**src/rtl/vtage_update_ctrl.sv**
```systemverilog
// Training controller for one vtage_bank: buffers committed outcomes, looks each up
// through the feedback port, issues registered update strobes, and runs useful-bit sweeps.
module vtage_update_ctrl #(
    parameter int P_NUM_PRED    = 2,
    parameter int P_NUM_ENTRIES = 256,
    parameter int P_TAG_WIDTH   = 8,
    parameter int P_FIFO_DEPTH  = 8,
    parameter int P_FAIL_THR    = 16,
    localparam int LP_INDEX_WIDTH = $clog2(P_NUM_ENTRIES)
) (
    input  logic                                          clk_i,
    input  logic                                          rst_i,
    input  logic [P_NUM_PRED-1:0]                         cm_valid_i,
    input  logic [P_NUM_PRED-1:0][LP_INDEX_WIDTH-1:0]     cm_index_i,
    input  logic [P_NUM_PRED-1:0][P_TAG_WIDTH-1:0]        cm_tag_i,
    input  logic [P_NUM_PRED-1:0][LP_INDEX_WIDTH-1:0]     cm_pred_value_i,
    input  logic [P_NUM_PRED-1:0][LP_INDEX_WIDTH-1:0]     cm_actual_value_i,
    output logic                                          cm_ready_o,
    output logic [P_NUM_PRED-1:0][LP_INDEX_WIDTH-1:0]     fb_index_o,
    output logic [P_NUM_PRED-1:0][P_TAG_WIDTH-1:0]        fb_tag_o,
    input  logic [P_NUM_PRED-1:0]                         fb_tag_match_i,
    input  logic [P_NUM_PRED-1:0]                         fb_alloc_avail_i,
    output logic [P_NUM_PRED-1:0][LP_INDEX_WIDTH-1:0]     ud_index_o,
    output logic [P_NUM_PRED-1:0]                         ud_incr_conf_o,
    output logic [P_NUM_PRED-1:0]                         ud_rst_conf_o,
    output logic [P_NUM_PRED-1:0]                         ud_incr_use_o,
    output logic [P_NUM_PRED-1:0]                         ud_decr_use_o,
    output logic [P_NUM_PRED-1:0]                         ud_rst_use_o,
    output logic [P_NUM_PRED-1:0]                         ud_load_tag_o,
    output logic [P_NUM_PRED-1:0]                         ud_load_value_o,
    output logic [P_NUM_PRED-1:0][P_TAG_WIDTH-1:0]        ud_tag_o,
    output logic [P_NUM_PRED-1:0][LP_INDEX_WIDTH-1:0]     ud_value_o,
    output logic                                          busy_o
);

    localparam int LP_PTR_W  = $clog2(P_FIFO_DEPTH);
    localparam int LP_CNT_W  = LP_PTR_W + 1;
    localparam int LP_FAIL_W = $clog2(P_FAIL_THR + 1);
    localparam logic [LP_INDEX_WIDTH-1:0] LP_LAST_BASE = LP_INDEX_WIDTH'(P_NUM_ENTRIES - P_NUM_PRED);

    typedef struct packed {
        logic [LP_INDEX_WIDTH-1:0] index;
        logic [P_TAG_WIDTH-1:0]    tag;
        logic [LP_INDEX_WIDTH-1:0] pred;
        logic [LP_INDEX_WIDTH-1:0] act;
    } req_t;

    typedef enum logic [1:0] {S_IDLE, S_UPDATE, S_SWEEP} state_t;

    state_t                    state_q;
    logic [LP_PTR_W-1:0]       wr_ptr_q, rd_ptr_q;
    logic [LP_CNT_W-1:0]       count_q;
    logic [LP_FAIL_W-1:0]      fail_q;
    logic [LP_INDEX_WIDTH-1:0] sweep_base_q;
    req_t                      fifo_mem [P_FIFO_DEPTH];

    logic [P_NUM_PRED-1:0][LP_INDEX_WIDTH-1:0] ud_index_q, ud_value_q;
    logic [P_NUM_PRED-1:0][P_TAG_WIDTH-1:0]    ud_tag_q;
    logic [P_NUM_PRED-1:0] incr_conf_q, rst_conf_q, incr_use_q, decr_use_q;
    logic [P_NUM_PRED-1:0] rst_use_q, load_tag_q, load_value_q;

    req_t                head;
    logic [LP_PTR_W-1:0] wr_addr [P_NUM_PRED];
    logic [LP_CNT_W-1:0] push_cnt;
    logic                lane0_pending, hazard, pop, hit, avail, correct;
    logic                unused_fb;

    assign cm_ready_o = (count_q <= LP_CNT_W'(P_FIFO_DEPTH - P_NUM_PRED));
    assign head       = fifo_mem[rd_ptr_q];
    assign hit        = fb_tag_match_i[0];
    assign avail      = fb_alloc_avail_i[0];
    assign correct    = (head.pred == head.act);
    assign unused_fb  = ^{fb_tag_match_i, fb_alloc_avail_i};

    // Any lane-0 strobe still on the update port means the bank has not yet absorbed that write.
    assign lane0_pending = incr_conf_q[0] | rst_conf_q[0] | incr_use_q[0] | decr_use_q[0]
                         | rst_use_q[0] | load_tag_q[0] | load_value_q[0];
    assign hazard = lane0_pending && (ud_index_q[0] == head.index);
    assign pop    = (state_q != S_SWEEP) && (count_q != '0) && !hazard;
    assign busy_o = (count_q != '0) || (state_q != S_IDLE);

    // Valid lanes are packed into consecutive slots in lane order.
    always_comb begin
        push_cnt = '0;
        for (int l = 0; l < P_NUM_PRED; l++) begin
            wr_addr[l] = wr_ptr_q + push_cnt[LP_PTR_W-1:0];
            if (cm_ready_o && cm_valid_i[l]) push_cnt = push_cnt + LP_CNT_W'(1);
        end
    end

    always_comb begin
        fb_index_o = '0;
        fb_tag_o   = '0;
        if (count_q != '0) begin
            fb_index_o[0] = head.index;
            fb_tag_o[0]   = head.tag;
        end
    end

    always_ff @(posedge clk_i) begin
        for (int l = 0; l < P_NUM_PRED; l++) begin
            if (cm_ready_o && cm_valid_i[l])
                fifo_mem[wr_addr[l]] <= {cm_index_i[l], cm_tag_i[l], cm_pred_value_i[l], cm_actual_value_i[l]};
        end
    end

    always_ff @(posedge clk_i or posedge rst_i) begin
        if (rst_i) begin
            state_q      <= S_IDLE;
            wr_ptr_q     <= '0;
            rd_ptr_q     <= '0;
            count_q      <= '0;
            fail_q       <= '0;
            sweep_base_q <= '0;
            ud_index_q   <= '0;
            ud_tag_q     <= '0;
            ud_value_q   <= '0;
            incr_conf_q  <= '0;
            rst_conf_q   <= '0;
            incr_use_q   <= '0;
            decr_use_q   <= '0;
            rst_use_q    <= '0;
            load_tag_q   <= '0;
            load_value_q <= '0;
        end else begin
            wr_ptr_q <= wr_ptr_q + push_cnt[LP_PTR_W-1:0];
            if (pop) rd_ptr_q <= rd_ptr_q + LP_PTR_W'(1);
            count_q <= count_q + push_cnt - LP_CNT_W'(pop);

            ud_index_q   <= '0;
            ud_tag_q     <= '0;
            ud_value_q   <= '0;
            incr_conf_q  <= '0;
            rst_conf_q   <= '0;
            incr_use_q   <= '0;
            decr_use_q   <= '0;
            rst_use_q    <= '0;
            load_tag_q   <= '0;
            load_value_q <= '0;

            case (state_q)
                S_IDLE, S_UPDATE: begin
                    state_q <= S_IDLE;
                    if (pop) begin
                        state_q       <= S_UPDATE;
                        ud_index_q[0] <= head.index;
                        if (hit) begin
                            if (correct) begin
                                incr_conf_q[0] <= 1'b1;
                                incr_use_q[0]  <= 1'b1;
                            end else begin
                                rst_conf_q[0]   <= 1'b1;
                                decr_use_q[0]   <= 1'b1;
                                load_value_q[0] <= 1'b1;
                                ud_value_q[0]   <= head.act;
                            end
                        end else if (avail) begin
                            load_tag_q[0]   <= 1'b1;
                            load_value_q[0] <= 1'b1;
                            rst_conf_q[0]   <= 1'b1;
                            rst_use_q[0]    <= 1'b1;
                            ud_tag_q[0]     <= head.tag;
                            ud_value_q[0]   <= head.act;
                        end else begin
                            decr_use_q[0] <= 1'b1;
                            if (fail_q >= LP_FAIL_W'(P_FAIL_THR - 1)) begin
                                fail_q  <= LP_FAIL_W'(P_FAIL_THR);
                                state_q <= S_SWEEP;
                            end else begin
                                fail_q <= fail_q + LP_FAIL_W'(1);
                            end
                        end
                    end
                end
                S_SWEEP: begin
                    for (int l = 0; l < P_NUM_PRED; l++) begin
                        rst_use_q[l]  <= 1'b1;
                        ud_index_q[l] <= sweep_base_q + LP_INDEX_WIDTH'(l);
                    end
                    if (sweep_base_q == LP_LAST_BASE) begin
                        sweep_base_q <= '0;
                        fail_q       <= '0;
                        state_q      <= S_IDLE;
                    end else begin
                        sweep_base_q <= sweep_base_q + LP_INDEX_WIDTH'(P_NUM_PRED);
                    end
                end
                default: state_q <= S_IDLE;
            endcase
        end
    end

    assign ud_index_o      = ud_index_q;
    assign ud_tag_o        = ud_tag_q;
    assign ud_value_o      = ud_value_q;
    assign ud_incr_conf_o  = incr_conf_q;
    assign ud_rst_conf_o   = rst_conf_q;
    assign ud_incr_use_o   = incr_use_q;
    assign ud_decr_use_o   = decr_use_q;
    assign ud_rst_use_o    = rst_use_q;
    assign ud_load_tag_o   = load_tag_q;
    assign ud_load_value_o = load_value_q;

endmodule

```
**config.mk**
```make
export PLATFORM = ihp-sg13g2
export DESIGN_NAME = vtage_update_ctrl
export DESIGN_NICKNAME = d
export VERILOG_FILES = /design/src/rtl/vtage_update_ctrl.sv
export SDC_FILE = /design/constraint.sdc
export NUM_CORES = 1
export LEC_CHECK = 0
export BUFFER_PORTS_ARGS = -buffer_cell sg13g2_buf_2
export CAP_MARGIN = 40
export CELL_PAD_IN_SITES_DETAIL_PLACEMENT = 1
export CELL_PAD_IN_SITES_GLOBAL_PLACEMENT = 1
export CORE_MARGIN = 22
export CORE_UTILIZATION = 51
export CTS_BUF_LIST = sg13g2_buf_16
export DETAILED_ROUTE_END_ITERATION = 10
export HOLD_SLACK_MARGIN = 0.08
export PLACE_DENSITY = 0.89
export SYNTH_ARGS = -nofsm -noshare
export SYNTH_HDL_FRONTEND = slang
export SYNTH_SLANG_ARGS = --single-unit
```
**constraint.sdc**
```tcl
create_clock -name clk_i -period 3.6 [get_ports clk_i]
set_input_delay 0.72 -clock clk_i [delete_from_list [all_inputs] [get_ports clk_i]]
set_output_delay 0.72 -clock clk_i [all_outputs]
set_load 0.005 [all_outputs]
```
======== After elaboration in Yosys (flattened, before gate mapping) ========
Memory sizes are Yosys's and may differ from the RTL's.
Index checks and enable logic that the tools add are counted.
word-level totals
  flip-flop bits (word level) ............. 63
  latch bits .............................. 0
  RAM bits ................................ 256
  memory bits (read-only) ................. 0
  input bits .............................. 72
  output and inout bits ................... 96
  word-level logic and storage cells ...... 107
  memories kept ........................... 1
cells by class
  add/subtract/negate cells ............... 9
  multiply operators ...................... 0
  div/mod/pow operators ................... 0
  $lt $le $gt $ge ......................... 2
  equality and inequality tests ........... 10
  shift operators ......................... 0
  mux-type cells .......................... 51
  bitwise gates (word level) .............. 6
  reduce and logical (&&, ||, !) cells .... 13
memory list
  memory    depth  bits a word  rd ports  clocked after memory_dff  wr ports  line  source
  fifo_mem  8      32           1         0                         2         55    req_t fifo_mem [P_FIFO_DEPTH];
operators by type and width
  operator                                                                              count
  8-bit 2-to-1 mux                                                                      14
  5-bit 2-to-1 mux                                                                      5
  1-bit 2-to-1 mux                                                                      22
  8-bit == test                                                                         2
  8-bit one-hot mux with 2 select lines                                                 1
  2-bit 2-to-1 mux                                                                      5
  2-bit != test (second input constant)                                                 5
  5-bit one-hot mux with 2 select lines                                                 1
  8-bit by 1-bit adder with 8-bit output (second input constant)                        1
  8-bit by 2-bit adder with 8-bit output (second input constant)                        1
  8-bit == test (second input constant)                                                 1
  3-bit adder                                                                           2
  1-bit bitwise OR                                                                      6
  5-bit by 1-bit adder with 5-bit output (second input constant)                        1
  5-bit by 4-bit greater-or-equal comparator with 1-bit output (second input constant)  1
  1-bit logical AND                                                                     5
  5-bit AND reduction                                                                   1
  4-bit by 1-bit adder with 4-bit output (second input constant)                        1
  4-bit adder                                                                           1
  4-bit by 3-bit less-or-equal comparator with 1-bit output (second input constant)     1
  4-bit 2-to-1 mux                                                                      1
  2-bit one-hot mux with 2 select lines                                                 1
  2-bit nonzero test                                                                    2
  4-bit nonzero test                                                                    1
  9 further kinds                                                                       9

======== Depth between registers and ports, before layout ========
Gate-level depths: netlist of run 1.
  depth in word-level cells ............... 11
  depth in mapped cells ................... 13
  gate-level depth less buffers ........... 8

======== Worst setup path after synthesis of run 1 ========
OpenSTA, ideal clock, no wires.
  kind .................................... register to output
  start ................................... register rd_ptr_q[0]
  end ..................................... output fb_tag_o[0] in the netlist's numbering
  data arrival time ....................... 1.408 ns
  data required time ...................... 2.880 ns
  path slack .............................. 1.472 ns
  cell stages (with the launch flop) ...... 9
  buffers on the path ..................... 5
  cell sequence ........................... dfrbpq_1 -> buf_16 -> buf_16 -> buf_16 -> buf_8 -> buf_1 -> mux4_1 -> mux2_1 -> nor2b_1
RTL lines
  element                   line  source
  start: declaration        51    logic [LP_PTR_W-1:0] wr_ptr_q, rd_ptr_q;
  start signal: assignment  127   if (pop) rd_ptr_q <= rd_ptr_q + LP_PTR_W'(1);
  end: declaration          20    output logic [P_NUM_PRED-1:0][P_TAG_WIDTH-1:0] fb_tag_o,

==> results of run 1 <==
[logic make-up after synthesis]
kind of cell | count (synthesis) | share of synthesized area
buffers and inverters | 258 | 0.0768
AND/OR/NAND/NOR | 680 | 0.175
flip-flops | 318 | 0.517
multiplexers | 98 | 0.0987
XOR/XNOR | 39 | 0.0188
other | 2 | 0.000481
AO/OA/AOI/OAI | 330 | 0.113
[power groups by stage]
stage / Combinational [uW] / Clock, uW / Sequential [uW]
3_3_place_gp: 4430 / 0 / 7410
6_report: 4740 / 3030 / 7470
4_1_cts: 4730 / 3030 / 7470
3_5_place_dp: 4650 / 0 / 7490
5_1_grt: 5160 / 3160 / 7570
2_1_floorplan: 3540 / 0 / 7230
[final cells by class]
type | instances | area (sq um) | share of cell area
clock buffers | 49 | 2220 | 0.0640
repair buffers | 301 | 2430 | 0.0699
tie cells | 294 | 2130 | 0.0614
flip-flops and latches | 318 | 15600 | 0.448
multi-input cells | 1147 | 12300 | 0.353
inverters | 23 | 125 | 0.00360
clock inverters | 1 | 7.26 | 0.000209
[per-stage QoR]
stage | cells | util
CTS | 2133 | 0.591
global placement | 2083 | 0.554
finish | 2133 | 0.591
detailed placement | 2083 | 0.554
floorplan | 2017 | -
global route | 2133 | 0.591
[worst paths after layout]
path / from / end / cells past startpoint
min in group asynchronous: rst_i / ud_tag_o[3] / 2
setup / recovery: rd_ptr_q[0] / fb_tag_o[5] / 6
setup reg to reg: rd_ptr_q[1] / ud_value_o[3] / 12
hold reg to reg: state_q[0] / ud_index_o[8] / 1
hold / removal: state_q[0] / ud_index_o[8] / 1
max in group asynchronous: rst_i / ud_value_o[0] / 6
[per-layer routing]
metal | track usage | share of wire | up-vias
Metal2 | 0.306 | 0.52 | 6643
Metal5 | 0 | 0.00076 | -
Metal3 | 0.173 | 0.42 | 554
Metal4 | 0.00969 | 0.059 | 7
Metal1 | - | - | 6715
[sequential cells by signal, summed over array words and instances (netlist names), 3 cells and up]
name / cells
fifo_mem: 256
ud_index_o: 16
ud_tag_o: 8
ud_value_o: 8
sweep_base_q: 7
fail_q: 5
count_q: 4
rd_ptr_q: 3
wr_ptr_q: 3
[placed cells by master (no fill, tap or decap), types with 2 or more instances in the layout]
cell / instances
a21o_1: 2
a21oi_1: 48
a22oi_1: 225
and2_1: 13
buf_1: 166
buf_16: 49
buf_2: 135
dfrbpq_1: 318
inv_1: 23
mux2_1: 37
mux4_1: 60
nand2_1: 497
nand2b_1: 15
nand3_1: 8
nand3b_1: 7
nand4_1: 9
nor2_1: 42
nor2_2: 7
nor2b_1: 58
nor3_1: 8
nor4_1: 5
o21ai_1: 52
or2_1: 5
tiehi: 256
tielo: 38
xnor2_1: 31
xor2_1: 8
==> results.sh, run 1 <==
export IMPL_cts_buffers=49
export IMPL_ios=168
export IMPL_antenna_cells=0
export IMPL_yosysUniqueCellTypes=39
export IMPL_seqPwrFrac=0.490
export IMPL_cp_start_kind="register"
export IMPL_ant_nets=0
export IMPL_finalCritPeriodShare=0.756
export IMPL_required_ns=2.88
export IMPL_finalCriticalPeriod_ns=2.72
export IMPL_fanout_violations=0
export IMPL_ys_top_cells_by_area="dfrbpq_1 52%, nand2_1 12%, a22oi_1 8.1%"
export IMPL_finalPower_uw=15200
export IMPL_intPower_uw=11100
export IMPL_drive_gt1_frac=0.0924
export IMPL_yosysSeqAreaShare=0.517
export IMPL_p_sw_frac=0.272
export IMPL_p_leak_uw=1.49
export IMPL_grt_first_pass_wirelength_mm=112
export IMPL_yosys_warnings=1
export IMPL_metal4_length_mm=4.42
export IMPL_syn_area_per_cell_sq_um=17.5
export IMPL_p_switching_uw=4150
export IMPL_comb_power_share=0.311
export IMPL_fin_ws_ns=0.877
export IMPL_port_buffers=127
export IMPL_grt_ovfl_total=0
export IMPL_ys_flop_type="dfrbpq_1"
export IMPL_cts_sinks=318
export IMPL_path_cells="buf_1, buf_1, mux4_1, mux2_1, nor2b_1, buf_2"
export IMPL_hold_viol=0
export IMPL_rows=64
export IMPL_drcViolationCount=0
export IMPL_worstMarginPinSlew_ns=0.894
export IMPL_dieArea_sq_mm=0.0825
export IMPL_syn_cell_area_sq_mm=0.0302
export IMPL_antenna_found_initial=0
export IMPL_tapCellCount=0
export IMPL_areaGrowthSynthToFinish_pct=15.2
export IMPL_cpMaxStageDelayCell="dfrbpq_1"
export IMPL_hpwl_mm=56.6
export IMPL_pwr_density_cell_mw_per_mm2=439
export IMPL_cp_arrival_ns=2.00
export IMPL_placed_area_sq_mm=0.0325
export IMPL_r2r_slack_ns=0.98
export IMPL_postSynthCellCount=1725
export IMPL_status="finished clean"
export IMPL_worst_path_buf_inv=3
export IMPL_wl_per_cell_um=35.4
export IMPL_die_width_um=287
export IMPL_die_y_um=287
export IMPL_peakVddDrop_uv=17200
export IMPL_htree_num_levels=3
export IMPL_slew_violations=0
export IMPL_num_vias=13900
export IMPL_slew_headroom=0.643
export IMPL_routed_wirelength_mm=75.5
export IMPL_initialDrtViolationCount=995
export IMPL_final_nets=2206
export IMPL_fillers=3767
export IMPL_gp_congestion=0.519
export IMPL_cts_resized=0
export IMPL_wl_metal3_mm=31.7
export IMPL_cts_path_max_buffers=3
export IMPL_criticalPathCategory="register to primary output"
export IMPL_postCtsSetupRepairBufs=0
export IMPL_synth_common_cells="497 x nand2_1, 318 x dfrbpq_1, 225 x a22oi_1"
export IMPL_rsz0062_at_grt="false"
export IMPL_tns_ns=0
export IMPL_crit_top_cell="buf_1"
export IMPL_cts_clk_slew_worst_paths_ns=0.02
export IMPL_ys_seq_elements=318
export IMPL_hold_buffers=0
export IMPL_maxCapViolCount=0
export IMPL_p_clk_frac=0.199
export IMPL_netlist_area_leader_share=0.517
export IMPL_track_usage=0.118
export IMPL_fmax_mhz=367
export IMPL_coreArea_sq_mm=0.0588
export IMPL_skew_ns=0.00791
export IMPL_end_kind="primary output"
export IMPL_holdWs_ns=0.268
export IMPL_grt_max_degree=9
export IMPL_yosysMostFrequentCell="nand2_1"
export IMPL_initial_core_util=0.513
export IMPL_first_pass_iters=5
export IMPL_stdcell_area_sq_mm=0.0348
export IMPL_cts_root_buffer="buf_16"
export IMPL_cts_tree="done"
export IMPL_grt_pass1_vias=14200
export IMPL_synth_area_leader_cell="dfrbpq_1"
export IMPL_path_max_fanout=8
export IMPL_clock_latency_ns=0.27
export IMPL_cpLargestDelayFamily="buffers and inverters"
export IMPL_max_stage_delay_ns=0.40
export IMPL_pre_cts_slack_ns=0.815
export IMPL_viasPerCell=6.53
export IMPL_min_path_type="register to register"
export IMPL_finalSetupViolCount=0
export IMPL_wl_metal2_mm=39.3
Note: power is estimated with default switching activity, not from simulation.
==> run 2, diff against run 1 <==
--- a/config.mk
+++ b/config.mk
@@ -5,16 +5,17 @@
 export SDC_FILE = /design/constraint.sdc
 export NUM_CORES = 1
 export LEC_CHECK = 0
+export ABC_AREA = 1
 export BUFFER_PORTS_ARGS = -buffer_cell sg13g2_buf_2
 export CAP_MARGIN = 40
 export CELL_PAD_IN_SITES_DETAIL_PLACEMENT = 1
 export CELL_PAD_IN_SITES_GLOBAL_PLACEMENT = 1
 export CORE_MARGIN = 22
-export CORE_UTILIZATION = 51
+export CORE_UTILIZATION = 43
 export CTS_BUF_LIST = sg13g2_buf_16
 export DETAILED_ROUTE_END_ITERATION = 10
 export HOLD_SLACK_MARGIN = 0.08
-export PLACE_DENSITY = 0.89
+export PLACE_DENSITY = 0.82
 export SYNTH_ARGS = -nofsm -noshare
 export SYNTH_HDL_FRONTEND = slang
 export SYNTH_SLANG_ARGS = --single-unit
==> constraint.sdc (replaced) <==
create_clock -name clk_i -period 2.4 [get_ports clk_i]
set_input_delay 0.48 -clock clk_i [delete_from_list [all_inputs] [get_ports clk_i]]
set_output_delay 0.48 -clock clk_i [all_outputs]
set_load 0.005 [all_outputs]
==> run 2 against run 1 <==
Total power is 53% higher. Final cell count grew 14%. Largest cell class unchanged. Global-route usage decreased by 0.43 points. Combinational power increased by 55%. Clock skew rose by 0.0011 ns. Sequential share of layout area fell by 0.62 points. Synthesized cell count up 14%. Critical path type unchanged. Worst hold slack better by 0.024 ns.
==> results.sh, run 2 <==
export IMPL_num_vias=15700
export IMPL_viasPerCell=6.46
export IMPL_cts_clk_slew_worst_paths_ns=0.02
export IMPL_synth_compound_area_frac=0.247
export IMPL_first_pass_iters=5
export IMPL_drive_gt1_frac=0.121
export IMPL_intPower_uw=16300
export IMPL_skew_ns=0.00900
export IMPL_yosys_warnings=1
export IMPL_yosysUniqueCellTypes=34
export IMPL_max_stage_delay_ns=0.26
export IMPL_status="finished clean"
export IMPL_cts_sinks=318
export IMPL_cts_path_max_buffers=3
export IMPL_htree_num_levels=3
export IMPL_netlist_area_leader_share=0.517
export IMPL_wl_per_cell_um=34.9
export IMPL_mostFrequentLayoutCells="402 x o21ai_1, 316 x dfrbpq_1, 269 x inv_1"
export IMPL_p_clk_frac=0.197
export IMPL_syn_cell_area_sq_mm=0.0301
export IMPL_final_nets=2497
export IMPL_drcViolationCount=0
export IMPL_die_width_um=309
export IMPL_finalSetupViolCount=0
export IMPL_synth_simple_area_share=0.0925
export IMPL_track_usage=0.114
export IMPL_grt_max_degree=9
export IMPL_areaGrowthSynthToFinish_pct=17.0
export IMPL_cp_arrival_ns=1.76
export IMPL_cts_buffers=49
export IMPL_coreArea_sq_mm=0.0690
export IMPL_synth_mux_area_fraction=0
export IMPL_rows=69
export IMPL_p_sw_frac=0.304
export IMPL_port_buffers=127
export IMPL_fanout_violations=0
export IMPL_rsz0062_at_grt="false"
export IMPL_ys_seq_elements=318
export IMPL_slew_violations=0
export IMPL_postSynthCellCount=1962
export IMPL_pwr_density_cell_mw_per_mm2=663
export IMPL_hpwl_mm=63.1
export IMPL_slew_headroom=0.830
export IMPL_synth_area_leader_cell="dfrbpq_1"
export IMPL_largest_reg_flops=256
export IMPL_ys_flop_type="dfrbpq_1"
export IMPL_min_path_type="register to register"
export IMPL_final_common_cell="o21ai_1"
export IMPL_p_leak_uw=2.05
export IMPL_ys_top_cells_by_area="dfrbpq_1 52%, o21ai_1 12%, a22oi_1 9.0%"
export IMPL_fmax_mhz=446
export IMPL_synth_comb_area_leader="compound AO/OA/AOI/OAI gates"
export IMPL_routed_wirelength_mm=84.6
export IMPL_initial_core_util=0.437
export IMPL_die_y_um=309
export IMPL_grt_pass1_vias=16000
export IMPL_syn_area_per_cell_sq_um=15.4
export IMPL_tns_ns=0
export IMPL_finalCriticalPeriod_ns=2.24
export IMPL_worst_path_buf_inv=7
export IMPL_peakVddDrop_uv=11300
export IMPL_initialDrtViolationCount=1127
export IMPL_cpLargestDelayFamily="buffers and inverters"
export IMPL_hold_viol=0
export IMPL_comb_power_share=0.315
export IMPL_tapCellCount=0
export IMPL_ant_nets=0
export IMPL_path_max_fanout=8
export IMPL_gp_congestion=0.504
export IMPL_seqPwrFrac=0.489
export IMPL_criticalPathCategory="register to primary output"
export IMPL_cp_start_kind="register"
export IMPL_cts_tree="done"
export IMPL_path_cells="nand2_2, inv_4, buf_4, buf_2, buf_4, buf_4, a221oi_1, o21ai_1, o21ai_1, buf_2, nor2_1, buf_2"
export IMPL_ios=168
export IMPL_cts_root_buffer="buf_16"
export IMPL_dieArea_sq_mm=0.0953
export IMPL_yosysMostFrequentCell="o21ai_1"
export IMPL_p_switching_uw=7110
export IMPL_clock_latency_ns=0.28
export IMPL_finalPower_uw=23400
export IMPL_required_ns=1.92
export IMPL_grt_ovfl_total=0
export IMPL_maxCapViolCount=0
export IMPL_holdWs_ns=0.292
export IMPL_antenna_cells=0
export IMPL_synth_xor_area_frac=0.0120
export IMPL_synth_common_cells="402 x o21ai_1, 318 x dfrbpq_1, 269 x inv_1"
export IMPL_antenna_found_initial=0
export IMPL_finalCritPeriodShare=0.935
export IMPL_yosysSeqAreaShare=0.517
export IMPL_cpMaxStageDelayCell="dfrbpq_2"
export IMPL_grt_first_pass_wirelength_mm=124
export IMPL_end_kind="primary output"
export IMPL_worstMarginPinSlew_ns=0.425
[run 2: cell types whose count changed after synthesis, moves of 31 or more]
cell | before | now
nor2b_1 | 58 | 6
o21ai_1 | 52 | 402
a21oi_1 | 48 | 79
nand3_1 | 8 | 62
nand2_1 | 497 | 97
buf_2 | 62 | 30
mux2_1 | 37 | 0
inv_1 | 23 | 269
nor2_1 | 42 | 122
mux4_1 | 60 | 0
[run 2: worst min-delay path, stage by stage, from the launching register on]
cell and delay [ns]:
dfrbpq_1 0.18, a21oi_1 0.05, nor2_1 0.03
[run 2: kinds of logic after synthesis]
logic type / Yosys count
AOI/OAI and AO/OA: 755
xor gates and xnor gates: 25
buffers and inverters: 521
DFF: 318
other: 2
and+or+nand+nor: 341
[run 2: cell type report]
type                            count  area, sq um
Multi-Input combinational cell   1121        10600
Tie cell                          294         2130
Timing Repair Buffer              363         3170
Clock inverter                      1         7.26
Fill cell                        4782        33700
Inverter                          278         1550
Sequential cell                   318        15600
Clock buffer                       49         2220
[run 2: what timing repair did]
item                                    4_1_cts  5_1_grt
endpoints found under the setup margin        8       22
pin swaps                                     1        1
hold buffers                                  0        0
gates resized for setup                       4       10
hold endpoints to repair                      0        0
setup buffers                                 2        4
[run 2: final timing paths]
kind / depth (start not counted) / slack, ns / startpoint / to
max: 12 / 0.16 / rd_ptr_q[1] / fb_tag_o[4]
min: 2 / 0.29 / sweep_base_q[4] / sweep_base_q[4]
max reg2reg: 14 / 0.17 / count_q[2] / fifo_mem[5][12]
min reg2reg: 2 / 0.29 / sweep_base_q[4] / sweep_base_q[4]
max in group asynchronous: 4 / 1.30 / rst_i / ud_index_o[9]
min in group asynchronous: 2 / 0.61 / rst_i / wr_ptr_q[1]
[run 2: power by group through the flow]
stage / logic (uW) / clock network [uW] / registers [uW]
finish: 7360 / 4590 / 11400
global route: 8150 / 4780 / 11600
CTS: 7240 / 4600 / 11400
detailed placement: 7120 / 0 / 11500
global placement: 6820 / 0 / 11400
floorplan: 4770 / 0 / 11100
[run 2: metrics by stage]
step	utilization	setup slack, ns	cells	instance area [sq um]
2_1_floorplan	-	0.625	2254	32300
3_3_place_gp	0.477	0.122	2368	32900
3_5_place_dp	0.477	0.101	2368	32900
4_1_cts	0.510	0.00665	2420	35200
5_1_grt	0.511	0.00106	2424	35300
6_report	0.511	0.156	2424	35300
[run 2: per-layer routing]
metal | wire length [um] | vias to the layer above | global-route usage
Metal4 | 5460 | 17 | 0.00941
Metal1 | - | 7494 | -
Metal3 | 36000 | 621 | 0.174
Metal5 | 130 | - | 0
Metal2 | 43000 | 7518 | 0.286
==> run 3, diff against run 2 <==
--- a/config.mk
+++ b/config.mk
@@ -16,6 +16,7 @@
 export DETAILED_ROUTE_END_ITERATION = 10
 export HOLD_SLACK_MARGIN = 0.08
 export PLACE_DENSITY = 0.82
+export RECOVER_POWER = 100
 export SYNTH_ARGS = -nofsm -noshare
 export SYNTH_HDL_FRONTEND = slang
 export SYNTH_SLANG_ARGS = --single-unit
==> run 3 against run 2 <==
Final area is 0.36% lower. Clock skew is 0.00051 ns higher. Worst hold slack hardly changed. Global-route usage stayed put. Sequential power hardly changed. Critical endpoint is now fifo_mem[7][9]. Largest cell class unchanged. Highest routed layer unchanged.
==> results.sh, run 3 (synthesized netlist as in run 2, its figures left out) <==
export IMPL_cpLargestDelayFamily="simple AND/OR/NAND/NOR gates"
export IMPL_track_usage=0.114
export IMPL_crit_top_cell="nor2_1"
export IMPL_fin_ws_ns=0.132
export IMPL_status="finished clean"
export IMPL_rows=69
export IMPL_drcViolationCount=0
export IMPL_worst_path_buf_inv=3
export IMPL_hold_viol=0
export IMPL_cpMaxStageDelayCell="buf_1"
export IMPL_intPower_uw=16200
export IMPL_grt_max_degree=9
export IMPL_path_max_fanout=8
export IMPL_path_cells="inv_2, nor3_1, nor2_2, nand2_2, nor2_1, nor2_1, nor2_1, nand2_1, nor2_1, buf_1, buf_1, a22oi_1, o21ai_1"
export IMPL_slew_violations=0
export IMPL_hpwl_mm=63.1
export IMPL_largest_reg_flops=256
export IMPL_antenna_found_initial=0
export IMPL_worstMarginPinSlew_ns=0.430
export IMPL_coreArea_sq_mm=0.0690
export IMPL_comb_power_share=0.312
export IMPL_die_y_um=309
export IMPL_pwr_density_cell_mw_per_mm2=663
export IMPL_required_ns=2.53
export IMPL_r2r_start="count_q[2]"
export IMPL_htree_num_levels=3
export IMPL_port_buffers=127
export IMPL_tns_ns=0
export IMPL_fmax_mhz=441
export IMPL_dieArea_sq_mm=0.0953
export IMPL_skew_ns=0.00951
export IMPL_seqPwrFrac=0.490
export IMPL_holdWs_ns=0.292
export IMPL_clock_latency_ns=0.28
export IMPL_p_sw_frac=0.305
export IMPL_fanout_violations=0
export IMPL_ant_nets=0
export IMPL_min_path_type="register to register"
export IMPL_cts_clk_slew_worst_paths_ns=0.02
export IMPL_finalPower_uw=23300
export IMPL_busiest_layer="Metal2"
export IMPL_antenna_cells=0
export IMPL_peakVddDrop_uv=9050
export IMPL_cts_root_buffer="buf_16"
export IMPL_areaGrowthSynthToFinish_pct=16.5
export IMPL_p_clk_frac=0.197
export IMPL_finalSetupViolCount=0
export IMPL_finalCritPeriodShare=0.945
export IMPL_cp_start_kind="register"
export IMPL_num_vias=15600
export IMPL_pre_cts_slack_ns=0.101
export IMPL_cp_arrival_ns=2.40
export IMPL_maxCapViolCount=0
export IMPL_use_metal2=0.286
export IMPL_mostFrequentLayoutCells="402 x o21ai_1, 316 x dfrbpq_1, 270 x inv_1"
export IMPL_cts_sinks=318
export IMPL_gp_congestion=0.504
export IMPL_grt_ovfl_total=0
export IMPL_slew_headroom=0.829
export IMPL_die_width_um=309
export IMPL_path_depth=13
export IMPL_ios=168
export IMPL_end_kind="register"
export IMPL_reg2reg_to="fifo_mem[7][9]"
export IMPL_rsz0062_at_grt="false"
export IMPL_grt_first_pass_wirelength_mm=124
export IMPL_finalCriticalPeriod_ns=2.27
export IMPL_fillers=4796
export IMPL_initial_core_util=0.437
export IMPL_grt_pass1_vias=16000
export IMPL_cp_endpoint="fifo_mem[7][9]"
export IMPL_initialDrtViolationCount=1126
export IMPL_worst_r2r_cell_count=13
export IMPL_cts_tree="done"
export IMPL_criticalPathCategory="register to register"
export IMPL_max_stage_delay_ns=0.29
export IMPL_p_leak_uw=2.06
export IMPL_cts_buffers=49
export IMPL_cts_path_max_buffers=3
export IMPL_drive_gt1_frac=0.0965
export IMPL_final_common_cell="o21ai_1"
export IMPL_tapCellCount=0
export IMPL_r2r_slack_ns=0.13
export IMPL_routed_wirelength_mm=84.5
export IMPL_first_pass_iters=5
export IMPL_use_metal4=0.00941
export IMPL_wl_per_cell_um=34.8
export IMPL_gr_usage_metal3=0.174
export IMPL_p_switching_uw=7100
export IMPL_cp_startpoint="count_q[2]"
export IMPL_viasPerCell=6.42
export IMPL_final_nets=2497
[run 3: changes by cell type in the layout (fill, tap and decap cells not counted)]
cell,before,now
nor2_2,11,9
nor2_1,122,124
nand2_2,23,18
buf_2,170,119
buf_1,173,225
inv_2,7,6
nand2_1,97,102
buf_4,11,10
inv_1,269,270
[run 3: worst min path at each step]
stage | start | end | slack (ns) | cells after the start
finish | sweep_base_q[4] | sweep_base_q[4] | 0.29 | 2
floorplan | state_q[0] | ud_index_o[8] | 0.24 | 1
CTS | sweep_base_q[4] | sweep_base_q[4] | 0.29 | 2
global placement | state_q[0] | ud_index_o[8] | 0.26 | 1
global route | sweep_base_q[4] | sweep_base_q[4] | 0.30 | 2
detailed placement | state_q[0] | ud_index_o[8] | 0.27 | 1
[run 3: worst reg2reg max path, delay by kind of cell (launching register included)]
family | cells | stage delay (ns)
compound gates | 2 | 0.22
flops | 1 | 0.21
buf+inv | 3 | 0.56
simple gates | 8 | 1.12
[run 3: layout make-up]
type                    count  area (sq um)  area share
multi-input cells        1121         10600       0.301
repair buffers            363          3070      0.0874
clock buffers              49          2220      0.0633
inverters                 278          1550      0.0440
clock inverters             1          7.26    0.000207
flip-flops and latches    318         15600       0.444
tie cells                 294          2130      0.0608
[run 3: repair_timing]
item                       4_1_cts  5_1_grt
resized for setup                4       10
hold buffers                     0        0
setup buffers                    2        4
pin swaps                        1        1
setup endpoints to repair        8       22
[run 3: power by group through the flow]
stage               clock network, uW  registers, uW  logic, uW
finish                           4600          11400       7270
global route                     4780          11600       8070
floorplan                           0          11100       4770
detailed placement                  0          11500       7120
CTS                              4600          11400       7240
global placement                    0          11400       6820
[run 3: layer usage]
layer	up-vias	routed length (um)
Metal1	7494	-
Metal2	7472	43000
Metal3	590	36200
Metal4	2	5290
Metal5	-	2
[run 3: stage by stage]
step / cells / util / instance area, sq um
floorplan: 2254 / - / 32300
detailed placement: 2368 / 0.477 / 32900
finish: 2424 / 0.509 / 35100
CTS: 2420 / 0.510 / 35200
global placement: 2368 / 0.477 / 32900
global route: 2424 / 0.509 / 35100
